--- src/rtl/sort_sequencer_pkg.sv ---
// Shared definitions for the sort sequencer slice.
//   - FSM state encodings (2-bit; the spare encoding recovers to LOAD)
//   - sort-order constants
//   - idx_w(): counter width helper for a given batch depth
package sort_sequencer_pkg;

    localparam logic [1:0] S_LOAD  = 2'd0;
    localparam logic [1:0] S_SORT  = 2'd1;
    localparam logic [1:0] S_DRAIN = 2'd2;

    localparam logic ASC  = 1'b0;
    localparam logic DESC = 1'b1;

    // Width of wr_idx/rd_idx/j/pass. Depth is at least 2, so this is at least 1.
    function automatic int idx_w(input int depth);
        return (depth > 1) ? $clog2(depth) : 1;
    endfunction

endpackage

--- src/rtl/juntarComparadores.sv ---
// Unsigned magnitude comparator built as a bit-serial ripple chain.
// Ports:
//   a, b : Size-bit unsigned operands
//   g    : a > b
//   l    : a < b
// The chain runs LSB to MSB so a differing higher bit overrides whatever
// the lower bits decided.
module juntarComparadores #(
    parameter int Size = 8
) (
    input  logic [Size-1:0] a,
    input  logic [Size-1:0] b,
    output logic            g,
    output logic            l
);

    logic [Size:0] g_c;
    logic [Size:0] l_c;

    assign g_c[0] = 1'b0;
    assign l_c[0] = 1'b0;

    for (genvar i = 0; i < Size; i++) begin : g_bit
        assign g_c[i+1] = (a[i] & ~b[i]) | (~(a[i] ^ b[i]) & g_c[i]);
        assign l_c[i+1] = (~a[i] & b[i]) | (~(a[i] ^ b[i]) & l_c[i]);
    end

    assign g = g_c[Size];
    assign l = l_c[Size];

endmodule

--- src/rtl/sort_sequencer_cmp_swap.sv ---
// Compare/swap decision for one adjacent pair of the sort buffer.
// Ports:
//   a, b   : mem[j], mem[j+1]
//   desc_q : latched sort order (ASC/DESC)
//   swap   : exchange a and b this cycle
// Equal words never swap, which keeps the sort stable.
module cmp_swap
    import sort_sequencer_pkg::*;
#(
    parameter int Size = 8
) (
    input  logic [Size-1:0] a,
    input  logic [Size-1:0] b,
    input  logic            desc_q,
    output logic            swap
);

    logic g;
    logic l;

    juntarComparadores #(Size) u_cmp (
        .a (a),
        .b (b),
        .g (g),
        .l (l)
    );

    assign swap = (desc_q == DESC) ? l : g;

endmodule

--- src/rtl/sort_sequencer.sv ---
// Sequential bubble sorter around one shared comparator.
// Loads Depth words, sorts them in place with a fixed (Depth-1)^2-cycle
// schedule (one compare/swap per cycle), then streams them out.
// Ports:
//   clk, rst_n          : clock, synchronous active-low reset
//   in_valid/in_ready   : load handshake, in_data word, desc order
//                         (desc sampled with the first word of a batch)
//   out_valid/out_ready : drain handshake, out_data sorted word
//   busy                : high while sorting or draining
module sort_sequencer
    import sort_sequencer_pkg::*;
#(
    parameter int Size  = 8,
    parameter int Depth = 4
) (
    input  logic            clk,
    input  logic            rst_n,
    input  logic            in_valid,
    output logic            in_ready,
    input  logic [Size-1:0] in_data,
    input  logic            desc,
    output logic            out_valid,
    input  logic            out_ready,
    output logic [Size-1:0] out_data,
    output logic            busy
);

    localparam int IW = idx_w(Depth);
    localparam logic [IW-1:0] IDX_LAST = IW'(Depth - 1);
    localparam logic [IW-1:0] IDX_PAIR = IW'(Depth - 2);

    logic [1:0]                  state;
    logic [1:0]                  state_nxt;
    logic [IW-1:0]               wr_idx;
    logic [IW-1:0]               rd_idx;
    logic [IW-1:0]               j;
    logic [IW-1:0]               j_nx;
    logic [IW-1:0]               pass;
    logic                        desc_q;
    logic [Depth-1:0][Size-1:0]  mem;
    logic [Size-1:0]             a;
    logic [Size-1:0]             b;
    logic                        swap;

    // j never exceeds Depth-2, so j+1 always fits in IW bits.
    assign j_nx = j + 1'b1;
    assign a    = mem[j];
    assign b    = mem[j_nx];

    cmp_swap #(.Size(Size)) u_cmp_swap (
        .a      (a),
        .b      (b),
        .desc_q (desc_q),
        .swap   (swap)
    );

    // State register
    always_ff @(posedge clk) begin
        if (!rst_n) state <= S_LOAD;
        else        state <= state_nxt;
    end

    // Next-state logic
    always_comb begin
        state_nxt = state;
        case (state)
            S_LOAD:  if (in_valid && wr_idx == IDX_LAST)             state_nxt = S_SORT;
            S_SORT:  if (pass == IDX_PAIR && j == IDX_PAIR)          state_nxt = S_DRAIN;
            S_DRAIN: if (out_ready && rd_idx == IDX_LAST)            state_nxt = S_LOAD;
            default:                                                 state_nxt = S_LOAD;
        endcase
    end

    // Outputs: out_data comes straight from registered storage.
    always_comb begin
        in_ready  = (state == S_LOAD);
        out_valid = (state == S_DRAIN);
        busy      = (state == S_SORT) || (state == S_DRAIN);
        out_data  = '0;
        if (state == S_DRAIN) out_data = mem[rd_idx];
    end

    // Counters and order latch
    always_ff @(posedge clk) begin
        if (!rst_n) begin
            wr_idx <= '0;
            rd_idx <= '0;
            j      <= '0;
            pass   <= '0;
            desc_q <= ASC;
        end else begin
            case (state)
                S_LOAD: if (in_valid) begin
                    if (wr_idx == '0) desc_q <= desc;
                    if (wr_idx == IDX_LAST) begin
                        wr_idx <= '0;
                        pass   <= '0;
                        j      <= '0;
                    end else begin
                        wr_idx <= wr_idx + 1'b1;
                    end
                end
                S_SORT: begin
                    if (j == IDX_PAIR) begin
                        j <= '0;
                        if (pass == IDX_PAIR) begin
                            pass   <= '0;
                            rd_idx <= '0;
                        end else begin
                            pass <= pass + 1'b1;
                        end
                    end else begin
                        j <= j_nx;
                    end
                end
                S_DRAIN: if (out_ready) begin
                    rd_idx <= (rd_idx == IDX_LAST) ? '0 : rd_idx + 1'b1;
                end
                default: ;
            endcase
        end
    end

    // Storage: no reset, contents are don't-care until loaded.
    // A swap writes both halves of the pair in the same cycle.
    always_ff @(posedge clk) begin
        if (state == S_LOAD && in_valid) begin
            mem[wr_idx] <= in_data;
        end else if (state == S_SORT && swap) begin
            mem[j]    <= b;
            mem[j_nx] <= a;
        end
    end

endmodule

--- config.mk ---
export PLATFORM = asap7
export DESIGN_NAME = sort_sequencer
export DESIGN_NICKNAME = d
export VERILOG_FILES = /design/src/rtl/sort_sequencer_pkg.sv /design/src/rtl/juntarComparadores.sv /design/src/rtl/sort_sequencer_cmp_swap.sv /design/src/rtl/sort_sequencer.sv
export SDC_FILE = /design/constraint.sdc
export NUM_CORES = 1
export LEC_CHECK = 0
export BUFFER_PORTS_ARGS = -buffer_cell BUFx2_ASAP7_75t_R
export CAP_MARGIN = 20
export CORE_ASPECT_RATIO = 1.75
export CORE_UTILIZATION = 31
export CORNER = TC
export CTS_CLUSTER_SIZE = 12
export DETAILED_ROUTE_END_ITERATION = 6
export PLACE_DENSITY = 0.53
export SLEW_MARGIN = 20
export SYNTH_ARGS = -nofsm -noshare
export SYNTH_HDL_FRONTEND = slang
export SYNTH_SLANG_ARGS = --single-unit
--- constraint.sdc ---
# times in ps, capacitances in fF
create_clock -name clk -period 470 [get_ports clk]
set_input_delay 0 -clock clk [delete_from_list [all_inputs] [get_ports clk]]
set_output_delay 0 -clock clk [all_outputs]
set_load 2 [all_outputs]
==> Word-level counts from Yosys, hierarchy flattened <==
Cells that the tools add are included.
{ "word_totals": {"ff_bits": 43, "input_bits": 13, "output_inout_bits": 11, "word_cells": 165} }
{ "op_classes": {"add_sub_neg": 4, "n_lt_le_gt_ge": 7, "n_eq_ne": 14, "muxes": 36, "bitwise_logic": 74, "n_reduce_logical": 20} }
{ "ops": {"columns": ["cell", "count"], "rows": [
  ["$bwmux W32", 3],
  ["$mux W32", 2],
  ["$mux W8", 7],
  ["$bmux W8 S2", 3],
  ["$demux W8 S2", 3],
  ["$and A1 B1 Y1", 30],
  ["$mux W2", 13],
  ["$not A1 Y1", 23],
  ["$or A1 B1 Y1", 14],
  ["$lt A2 B3 Y1 const B", 4],
  ["$pmux W2 S2", 3],
  ["$eq A2 B2 Y1 const B", 5],
  ["$reduce_and A3 Y1", 3],
  ["$add A2 B1 Y2 const B", 4],
  ["$logic_and A1 B1 Y1", 8],
  ["$ne A2 B1 Y1 const B", 4],
  ["$ne A2 B2 Y1 const B", 4],
  ["$reduce_and A4 Y1", 2],
  ["$xor A1 B1 Y1", 7],
  ["$ge A2 B1 Y1 const B", 3],
  ["$pmux W2 S3", 1],
  ["$reduce_bool A2 Y1", 3],
  ["$logic_not A2 Y1", 2],
  ["$eq A2 B1 Y1 const B", 1],
  ["3 further kinds", 3]
]} }

==> Longest topological paths before layout <==
Gate-level depths: netlist of the first run.
{ "depth": {"word_depth": 23, "ltp_mapped": 13, "mapped_depth_nobuf": 9} }

==> Cells and area by module <==
From an unflattened synthesis of the first run, not the netlist that was laid out.
{ "unflattened": {"cells_unflattened": 447, "area_unflattened_um2": 51.467} }
{ "by_module_without_submodules": {"columns": ["mod", "instances", "cells_per_inst", "area_each_um2", "seq_area_each_um2"], "rows": [
  ["sort_sequencer", 1, 411, 47.706, 12.539],
  ["juntarComparadores", 1, 33, 3.470, 0.000],
  ["cmp_swap", 1, 3, 0.292, 0.000]
]} }

==> Least setup slack after synthesis of the first run <==
Ideal clock, no wire load.
{ "synth_timing": {"kind": "register to register", "from": "reg j[1]", "to": "reg mem[16] (netlist name)", "setup_ps": 18.1, "arrival_ps": 364.4, "required_ps": 451.9, "slack_ps": 87.5, "stages_incl_launch_ff": 13, "n_path_buf": 3, "synth_period_minus_slack_ps": 382.5, "path_cell_list": "DFFHQNx1 > BUFx6f > BUFx12f > AND2x4 > AO21x2 > OA33x2 > OAI21x1 > AO221x1 > AOI211x1 > OA221x2 > NOR2x1 > BUFx3 > OA22x2"} }
{ "synth_between": {"elab_chain_cells": 22, "elab_cells_between_ends": 96, "classes_between": "add/sub (1); order compare (4); mux (13); bitwise (74); reduce/logical (4)"} }
{ "synth_lines": {"columns": ["item", "line", "text"], "rows": [
  ["from (decl)", "sort_sequencer.sv:36", "logic [IW-1:0] j;"],
  ["from (signal assigned)", "sort_sequencer.sv:113", "j <= j_nx;"],
  ["$add A2 B1 Y2", "sort_sequencer.sv:46", "assign j_nx = j + 1'b1;"],
  ["$bmux W8 S2", "sort_sequencer.sv:48", "assign b = mem[j_nx];"],
  ["$mux W8 (implied by the code)", "sort_sequencer.sv:48", null],
  ["$xor A1 B1 Y1 / $not A1 Y1 (equally long branches)", "juntarComparadores.sv:24, juntarComparadores.sv:25", null],
  ["$not A1 Y1 / $and A1 B1 Y1 (equally long branches)", "juntarComparadores.sv:24, juntarComparadores.sv:25", null],
  ["$and A1 B1 Y1 (on tied branches)", "juntarComparadores.sv:24, juntarComparadores.sv:25", null],
  ["$or A1 B1 Y1 (on tied branches)", "juntarComparadores.sv:24, juntarComparadores.sv:25", null],
  ["$and A1 B1 Y1 (on tied branches)", "juntarComparadores.sv:24, juntarComparadores.sv:25", null],
  ["[... 6 more ...]", null, null],
  ["$or A1 B1 Y1 (on tied branches)", "juntarComparadores.sv:24, juntarComparadores.sv:25", null],
  ["$and A1 B1 Y1 (on tied branches)", "juntarComparadores.sv:24, juntarComparadores.sv:25", null],
  ["$or A1 B1 Y1 (on tied branches)", "juntarComparadores.sv:24, juntarComparadores.sv:25", null],
  ["$and A1 B1 Y1 (on tied branches)", "juntarComparadores.sv:24, juntarComparadores.sv:25", null],
  ["$or A1 B1 Y1 (on tied branches)", "juntarComparadores.sv:24, juntarComparadores.sv:25", null],
  ["$mux W1", "sort_sequencer_cmp_swap.sv:28", "assign swap = (desc_q == DESC) ? l : g;"],
  ["$logic_and A1 B1 Y1", "sort_sequencer.sv:129", "end else if (state == S_SORT && swap) begin"],
  ["$reduce_bool A2 Y1 (no line)", null, null],
  ["to (signal, indexed assignment)", "sort_sequencer.sv:128", "mem[wr_idx] <= in_data;"],
  ["to (decl)", "sort_sequencer.sv:40", "logic [Depth-1:0][Size-1:0] mem;"]
]} }
Several ways; a longest one is shown, not always the timed one. The select of a mux whose other input is x is not followed.
A chain may end at the register's enable or synchronous reset.

==> Final worst setup path of the first run <==
{ "layout_timing": {"from": "reg j[1]", "to": "reg mem[21] (netlist name)"} }
Same word-level chain as after synthesis.

==> results.json, run 1 <==
{
  "nNetsFinal": 513,
  "yosysWarnings": 1,
  "synth_cell_type_count": 38,
  "fin_cells": 631,
  "drtIter0Drc": 170,
  "synth_top_area_share_pct": 22.40,
  "track_usage_pct": 8.704,
  "m2_length_um": 466,
  "fin_tns_setup_ps": 0,
  "ys_seq_elements": 43,
  "period_minus_slack_ps": 451.9,
  "synth_top_area_cell": "DFFHQNx1",
  "drc_errors": 0,
  "start_util_pct": 31.59,
  "critical_path_class": "flip-flop to flip-flop",
  "fin_skew_ps": 3.009,
  "postCtsSetupBuffers": 0,
  "syn_avg_cell_area_sq_um": 0.1166,
  "rsz0062_at_grt": "false",
  "routedWlPerCell_um": 2.772,
  "synthesis.nets": 493,
  "cts.path.max_buffers": 2,
  "cts.sinks": 43,
  "outcome": "finished clean",
  "slew_headroom_pct": 68.62,
  "synthTopCellsByArea": "DFFHQNx1 (22%), AO221x1 (8.6%), AO21x1 (6.6%)",
  "insertion_delay_ps": 59,
  "ir_worst_vdd_uv": 1701,
  "grt_pass1_wl_mm": 2.513,
  "path_max_fanout": 43,
  "htree_levels": 2,
  "cts_root_buf": "BUFx4",
  "via_per_inst": 7.835,
  "syn_inst": 480,
  "hold_path_depth": 3,
  "final_common_cell": "INVx1",
  "async_flop_share_pct": 0,
  "dr.pass1.iters": 4,
  "die_h_um": 19.78,
  "maxSlewViolCount": 0,
  "dominantRegCellSynth": "DFFHQNx1",
  "portBuffers": 23,
  "holdBufCountCts": 12,
  "cts_tree": "built",
  "tightest_slew_ps": 100.4,
  "syn_to_final_growth_pct": 9.714,
  "rows": 65,
  "grt_remaining_overflow": 0,
  "fin_hold_ws_ps": 2.861,
  "place_inst": 611,
  "fmax_ghz": 2.213,
  "wirelength_mm": 1.749,
  "pin_count": 24,
  "setup_viol": 0,
  "maxCapViolations": 0,
  "wl_m3_mm": 1.066,
  "cts_resized": 0,
  "num_antenna_cells": 0,
  "syn-cell-area_sq_um": 55.99,
  "drtAntennaViolNets": 0,
  "die_w_um": 12.16,
  "end_kind": "flip-flop",
  "powerDensity_nw_per_um2": 8335,
  "startpoint_type": "flip-flop",
  "cp_data_arrival_time_ps": 509,
  "die_area_sq_um": 240.4,
  "leakage_nw": 52.18,
  "cts_made_buffers": 5,
  "r2r_cells": 11,
  "required_ps": 527,
  "dp_hpwl_mm": 1.328,
  "hold_path.class": "input pin to flip-flop",
  "gp_congestion": 0.6118,
  "ys_seq_area_share_pct": 22.40,
  "grt_max_degree": 52,
  "grt_pass1_vias": 4516,
  "final_cell_mix": "INVx1 (44), AO21x1 (42), DFFHQNx1 (41), NOR2x1 (37), BUFx2 (36)",
  "path_clk_slew_ps": 25,
  "drive_gt1_share_pct": 36.53,
  "vias": 4944,
  "fin_util_pct": 34.66,
  "finalHoldViolCount": 0,
  "post-route-period-util_pct": 96.15,
  "core_sq_um": 177.2,
  "m4WireLength_um": 88
}
-- where the power goes --
group	internal, mW	leakage, nW	switching, mW	total, mW
registers	0.162	9.87	0.0509	0.213
logic	0.122	41.4	0.110	0.232
clock network	0.0292	0.938	0.0373	0.0664
-- flip-flops by register name, summed over array words and instances, names as in the netlist --
| signal | cells |
|---|---|
| desc_q | 1 |
| j | 2 |
| mem | 32 |
| pass | 2 |
| rd_idx | 2 |
| state | 2 |
| wr_idx | 2 |
-- cell type report --
type / count / area [sq um]
clock buffer: 8 / 0.8165
sequential: 43 / 12.57
multi-input combinational: 353 / 37.94
inverter: 45 / 1.983
tap: 130 / 3.791
fill: 906 / 115.8
timing repair buffer: 52 / 4.330
-- routing by layer --
layer	up-vias	share of wire, %	track usage, %
M7	-	0	0
M6	0	0	0
M5	0	7.3	4.830
M4	64	5.0	0.8252
M3	309	61	22.38
M2	2733	27	13.36
M1	1838	-	-
-- final timing paths --
kind,startpoint,to,slack (ps)
min reg2reg,pass[0],pass[0],85
max reg2reg,j[1],mem[21],18
max,j[1],mem[21],18
min,rst_n,pass[0],3
-- through the flow --
step	setup WS, ps	instance area [sq um]	power, mW
after floorplan	87.51	55.99	0.3953
after CTS	29.25	61.43	0.5101
after global placement	33.47	59.73	0.4432
final	18.12	61.43	0.5120
after detailed placement	31.81	59.73	0.4446
after global routing	9.585	61.43	0.5249
-- synthesized netlist by cell type, types with 2 or more instances --
cell type / n
AND2x2: 17
AND3x1: 33
AO21x1: 42
AO21x2: 2
AO221x1: 33
AO32x1: 25
AOI211x1: 2
AOI21x1: 3
AOI221x1: 2
BUFx12f: 2
BUFx2: 30
BUFx3: 3
BUFx6f: 3
DFFHQNx1: 43
INVx1: 44
NAND2x1: 31
NOR2x1: 37
NOR2x2: 2
OA211x2: 31
OA21x2: 21
OA222x2: 2
OA22x2: 24
OAI21x1: 3
OR2x2: 14
OR3x1: 17
OR4x1: 2
-- kinds of logic (layout without fill, tap and decap cells) --
kind of cell / count (synthesis) / after routing / synth area share [%]
flops: 43 / 43 / 22.40
simple gates: 156 / 156 / 24.97
compound gates: 196 / 196 / 42.50
xor+xnor: 1 / 1 / 0.2865
buf+inv: 84 / 105 / 9.844
-- worst max-delay path, cell delays in order, from the launching register on --
cell and delay, ps:
DFFHQNx2 69, BUFx6f 36, AND2x2 34, AO221x1 34, OAI21x1 15, OA211x2 38
AO221x1 29, AO221x1 31, OA221x2 38, BUFx3 30, OA21x2 42, OA22x2 31
(Power assumes the default switching activity.)
==> run 2: changes to the inputs <==
--- a/config.mk
+++ b/config.mk
@@ -10,9 +10,9 @@
 export CORE_ASPECT_RATIO = 1.75
 export CORE_UTILIZATION = 31
 export CORNER = TC
-export CTS_CLUSTER_SIZE = 12
+export CTS_CLUSTER_SIZE = 14
 export DETAILED_ROUTE_END_ITERATION = 6
-export PLACE_DENSITY = 0.53
+export PLACE_DENSITY = 0.52
 export SLEW_MARGIN = 20
 export SYNTH_ARGS = -nofsm -noshare
 export SYNTH_HDL_FRONTEND = slang
==> run 2 against run 1 <==
Effect of this change:
- sequential share of layout area fell by 0.14 points
- clock skew rose by 0.76 ps
- die area unchanged
- final cell count increased by 0.63%
- combinational power is essentially flat
==> results.json, run 2 (synthesis results as in run 1) <==
{
  "outcome": "finished clean",
  "die_h_um": 19.78,
  "pin_count": 24,
  "tightest_slew_ps": 111.4,
  "rows": 65,
  "gp_congestion": 0.6053,
  "maxCapViolations": 0,
  "cts.sinks": 43,
  "design_area_sq_um": 61.83,
  "cts_made_buffers": 5,
  "dr.pass1.iters": 4,
  "final_common_cell": "INVx1",
  "nNetsFinal": 517,
  "fin_tns_setup_ps": 0,
  "leakage_nw": 53.22,
  "largest_reg_flops": 32,
  "drive_gt1_share_pct": 37.03,
  "final_cell_mix": "INVx1 (44), AO21x1 (42), DFFHQNx1 (41), NOR2x1 (37), BUFx2 (36)",
  "dp_slack_ps": 24.36,
  "cts.path.max_buffers": 2,
  "cts_tree": "built",
  "drtIter0Drc": 226,
  "slew_headroom_pct": 65.18,
  "via_per_inst": 7.668,
  "num_antenna_cells": 0,
  "ir_worst_vdd_uv": 2246,
  "setup_viol": 0,
  "wl_m3_mm": 1.062,
  "m2_length_um": 464,
  "die_area_sq_um": 240.4,
  "portBuffers": 23,
  "grt_pass1_wl_mm": 2.520,
  "cts_root_buf": "BUFx4",
  "end_kind": "flip-flop",
  "cts_resized": 0,
  "syn_to_final_growth_pct": 10.44,
  "maxSlewViolCount": 0,
  "routedWlPerCell_um": 2.743,
  "highest_layer": "M5",
  "grt_pass1_vias": 4539,
  "htree_levels": 2,
  "fin_cells": 635,
  "die_w_um": 12.16,
  "core_sq_um": 177.2,
  "fin_skew_ps": 3.765,
  "drtAntennaViolNets": 0,
  "m4WireLength_um": 86,
  "vias": 4869,
  "rsz0062_at_grt": "false",
  "finalHoldViolCount": 0,
  "grt_remaining_overflow": 0,
  "wirelength_mm": 1.742,
  "track_usage_pct": 8.705,
  "path_clk_slew_ps": 26,
  "drc_errors": 0,
  "hold_path.class": "input pin to flip-flop",
  "fmax_ghz": 2.178,
  "worst_slack_ps": 10.86,
  "place_inst": 615,
  "startpoint_type": "flip-flop",
  "cp_data_arrival_time_ps": 514,
  "total_power_uw": 508.9,
  "path_max_fanout": 25,
  "grt_max_degree": 41,
  "dp_hpwl_mm": 1.360,
  "period_minus_slack_ps": 459.1,
  "insertion_delay_ps": 59,
  "post-route-period-util_pct": 97.69,
  "start_util_pct": 31.59,
  "required_ps": 525,
  "post_dp_cell_area_sq_um": 60.14,
  "powerDensity_nw_per_um2": 8231,
  "top_register": "mem",
  "critical_path_class": "flip-flop to flip-flop"
}
-- run 2: timing repair --
item                                   in CTS  in global routing
endpoints found under the hold margin      29                  0
hold buffers                               12                  0
setup buffers                               0                  0
-- run 2: per-stage QoR --
step                utilization [%]  hold WS (ps)
global placement              33.94         38.65
global route                  34.89         1.421
finish                        34.89         1.409
floorplan                         -         22.75
detailed placement            33.94         38.85
CTS                           34.89         2.426
-- run 2: critical path, stage by stage, from the launching register on --
cell and delay, ps:
DFFHQNx2 95, BUFx6f 40, NOR2x1 28, AO32x1 35, NOR2x1 14, OA222x2 37, AND2x2 22, AO221x1 32
OA221x2 38, BUFx3 30, OA21x2 42, OA22x2 32
-- run 2: area by class of cell --
cell class / instances / area [sq um]
fill: 944 / 115.4
timing repair buffer: 56 / 4.739
sequential: 43 / 12.57
tap: 130 / 3.791
multi-input combinational: 353 / 37.94
inverter: 45 / 1.983
clock buffer: 8 / 0.8165
-- run 2: layer usage --
metal	vias up	global-route usage, %
M7	-	0
M6	0	0
M5	0	4.695
M4	67	0.8087
M3	259	22.51
M2	2697	13.33
M1	1846	-
-- run 2: final timing paths --
kind	slack [ps]	end	startpoint	depth (start not counted)
setup / recovery	11	mem[19]	j[1]	11
hold / removal	1	pass[0]	rst_n	3
setup reg to reg	11	mem[19]	j[1]	11
hold reg to reg	85	mem[28]	mem[28]	2
-- run 2: power by group --
part	total (mW)	internal, mW	switching [mW]
sequential	0.213	0.162	0.0505
clock	0.0665	0.0291	0.0374
combinational	0.230	0.122	0.108
==> run 3: changes to the inputs <==
--- a/config.mk
+++ b/config.mk
@@ -13,7 +13,7 @@
 export CTS_CLUSTER_SIZE = 14
 export DETAILED_ROUTE_END_ITERATION = 6
 export PLACE_DENSITY = 0.52
-export SLEW_MARGIN = 20
+export REMOVE_ABC_BUFFERS = 1
 export SYNTH_ARGS = -nofsm -noshare
 export SYNTH_HDL_FRONTEND = slang
 export SYNTH_SLANG_ARGS = --single-unit
==> run 3 against run 2 <==
Effect of this change:
- die area stayed put
- total power is 3.0% higher
- count of clock-buffer cells in the layout stayed put
- via count is 2.1% higher
- wire length is 2.6% lower
- final area hardly changed
- global-route usage is 0.32 points lower
- flip-flop and latch count stayed put
- worst setup slack better by 2.1 ps
- combinational power is 2% lower
- non-clock buffer count is 4 lower
- largest power group unchanged
- highest routed layer unchanged
==> results.json, run 3 (synthesis results as in run 1) <==
{
  "routedWlPerCell_um": 2.689,
  "portBuffers": 23,
  "cts.sinks": 43,
  "critical_path_class": "flip-flop to flip-flop",
  "num_antenna_cells": 0,
  "cts.path.max_buffers": 2,
  "outcome": "finished clean",
  "cts_tree": "built",
  "cts_made_buffers": 5,
  "dp_hpwl_mm": 1.242,
  "rows": 65,
  "ir_worst_vdd_uv": 1764,
  "internal-power_uw": 333.5,
  "crit_chain": "BUFx10, NOR2x1, AO32x1, OR3x1, OA211x2, AO221x1, AO221x1, OA221x2, NOR2x1, BUFx3, OA22x2",
  "grt_remaining_overflow": 0,
  "p_sw_uw": 190.8,
  "power_frac_seq_pct": 39.4,
  "crit_path_max_incr_delay_ps": 61,
  "cts_root_buf": "BUFx4",
  "vias": 4971,
  "place_inst": 610,
  "wl_m3_um": 996,
  "nNetsFinal": 513,
  "startpoint_type": "flip-flop",
  "postCtsSetupBuffers": 0,
  "switching_share_pct": 36.39,
  "path_clk_slew_ps": 29,
  "via_per_inst": 7.878,
  "insertion_delay_ps": 60,
  "maxCapViolations": 0,
  "drtIter0Drc": 235,
  "clock_power_share_pct": 17.4,
  "drc_errors": 0,
  "p_comb_share_pct": 43.1,
  "period_minus_slack_ps": 457.0,
  "cp_data_arrival_time_ps": 505,
  "drtAntennaViolNets": 0,
  "die_h_um": 19.78,
  "wirelength_mm": 1.697,
  "die_w_um": 12.16,
  "post-route-period-util_pct": 97.24,
  "m2_length_um": 499,
  "grt_max_degree": 37,
  "finalHoldViolCount": 0,
  "fin_skew_ps": 4.295,
  "leakage_nw": 53.09,
  "path_max_fanout": 36,
  "fin_hold_ws_ps": 2.967,
  "die_area_sq_um": 240.4,
  "rsz0062_at_grt": "false",
  "grt_pass1_vias": 4414,
  "end_kind": "flip-flop",
  "maxSlewViolCount": 0,
  "largest_reg_flops": 32,
  "fmax_ghz": 2.188,
  "grt_pass1_wl_mm": 2.460,
  "pin_count": 24,
  "slowest_stage": "DFFHQNx2",
  "drive_gt1_share_pct": 36.53,
  "start_util_pct": 31.59,
  "dr.pass1.iters": 5,
  "design_area_sq_um": 61.82,
  "powerDensity_nw_per_um2": 8482,
  "required_ps": 518,
  "syn_to_final_growth_pct": 10.42,
  "setup_viol": 0,
  "top_register": "mem",
  "core_sq_um": 177.2,
  "final_common_cell": "INVx1",
  "slew_headroom_pct": 57.27,
  "m4WireLength_um": 139,
  "total_power_uw": 524.3,
  "fin_cells": 631,
  "track_usage_pct": 8.383,
  "post_dp_cell_area_sq_um": 59.65,
  "final_cell_mix": "INVx1 (44), AO21x1 (42), DFFHQNx1 (41), NOR2x1 (37), BUFx2 (37)",
  "htree_levels": 2,
  "tightest_slew_ps": 136.7,
  "hold_path.class": "input pin to flip-flop",
  "gp_congestion": 0.5769
}
## run 3: metal layers
| layer | part of all wire [%] | up-vias | GRT usage (%) |
|---|---|---|---|
| M7 | 0 | - | 0 |
| M4 | 8.2 | 43 | 1.205 |
| M6 | 0 | 0 | 0 |
| M2 | 29 | 2729 | 15.43 |
| M5 | 3.7 | 0 | 2.854 |
| M3 | 59 | 361 | 20.44 |
| M1 | - | 1838 | - |
## run 3: worst paths after layout
check,start,endpoint,slack [ps],cells after the start
worst max register to register,j[1],mem[31],13,11
worst max-delay path,j[1],mem[31],13,11
worst min-delay path,in_data[0],mem[8],3,5
worst min register to register,mem[28],mem[28],86,2
## run 3: worst max-delay path, delay by kind of cell (launching register included)
family	cells	cell delay, ps
simple gates	3	80
compound gates	6	217
flops	1	61
buf+inv	2	65
## run 3: final cells by class
cell class              instances  area, sq um
clock buffers                   8        1.225
fillers                       940        115.4
inverters                      45        1.983
multi-input cells             353        37.94
well taps                     130        3.791
flip-flops and latches         43        12.57
repair buffers                 52        4.316
## run 3: power by group through the flow
stage	combinational [mW]	clock [mW]	sequential, mW
2_1_floorplan	0.189	0	0.203
3_3_place_gp	0.221	0	0.211
3_5_place_dp	0.221	0	0.211
4_1_cts	0.224	0.0925	0.206
5_1_grt	0.235	0.0950	0.208
6_report	0.226	0.0914	0.207
## run 3: per-stage QoR
| step | setup TNS [ps] | utilization [%] | setup slack (ps) |
|---|---|---|---|
| 6_report | 0 | 34.88 | 12.95 |
| 3_5_place_dp | 0 | 33.66 | 26.79 |
| 4_1_cts | 0 | 34.88 | 25.80 |
| 3_3_place_gp | 0 | 33.66 | 30.98 |
| 5_1_grt | 0 | 34.88 | 3.593 |
| 2_1_floorplan | -10510 | - | -338.2 |
## run 3: timing repair
item / 4_1_cts / 5_1_grt
hold endpoints to repair: 33 / 0
hold buffers: 13 / 0
resized for setup: 0 / 0
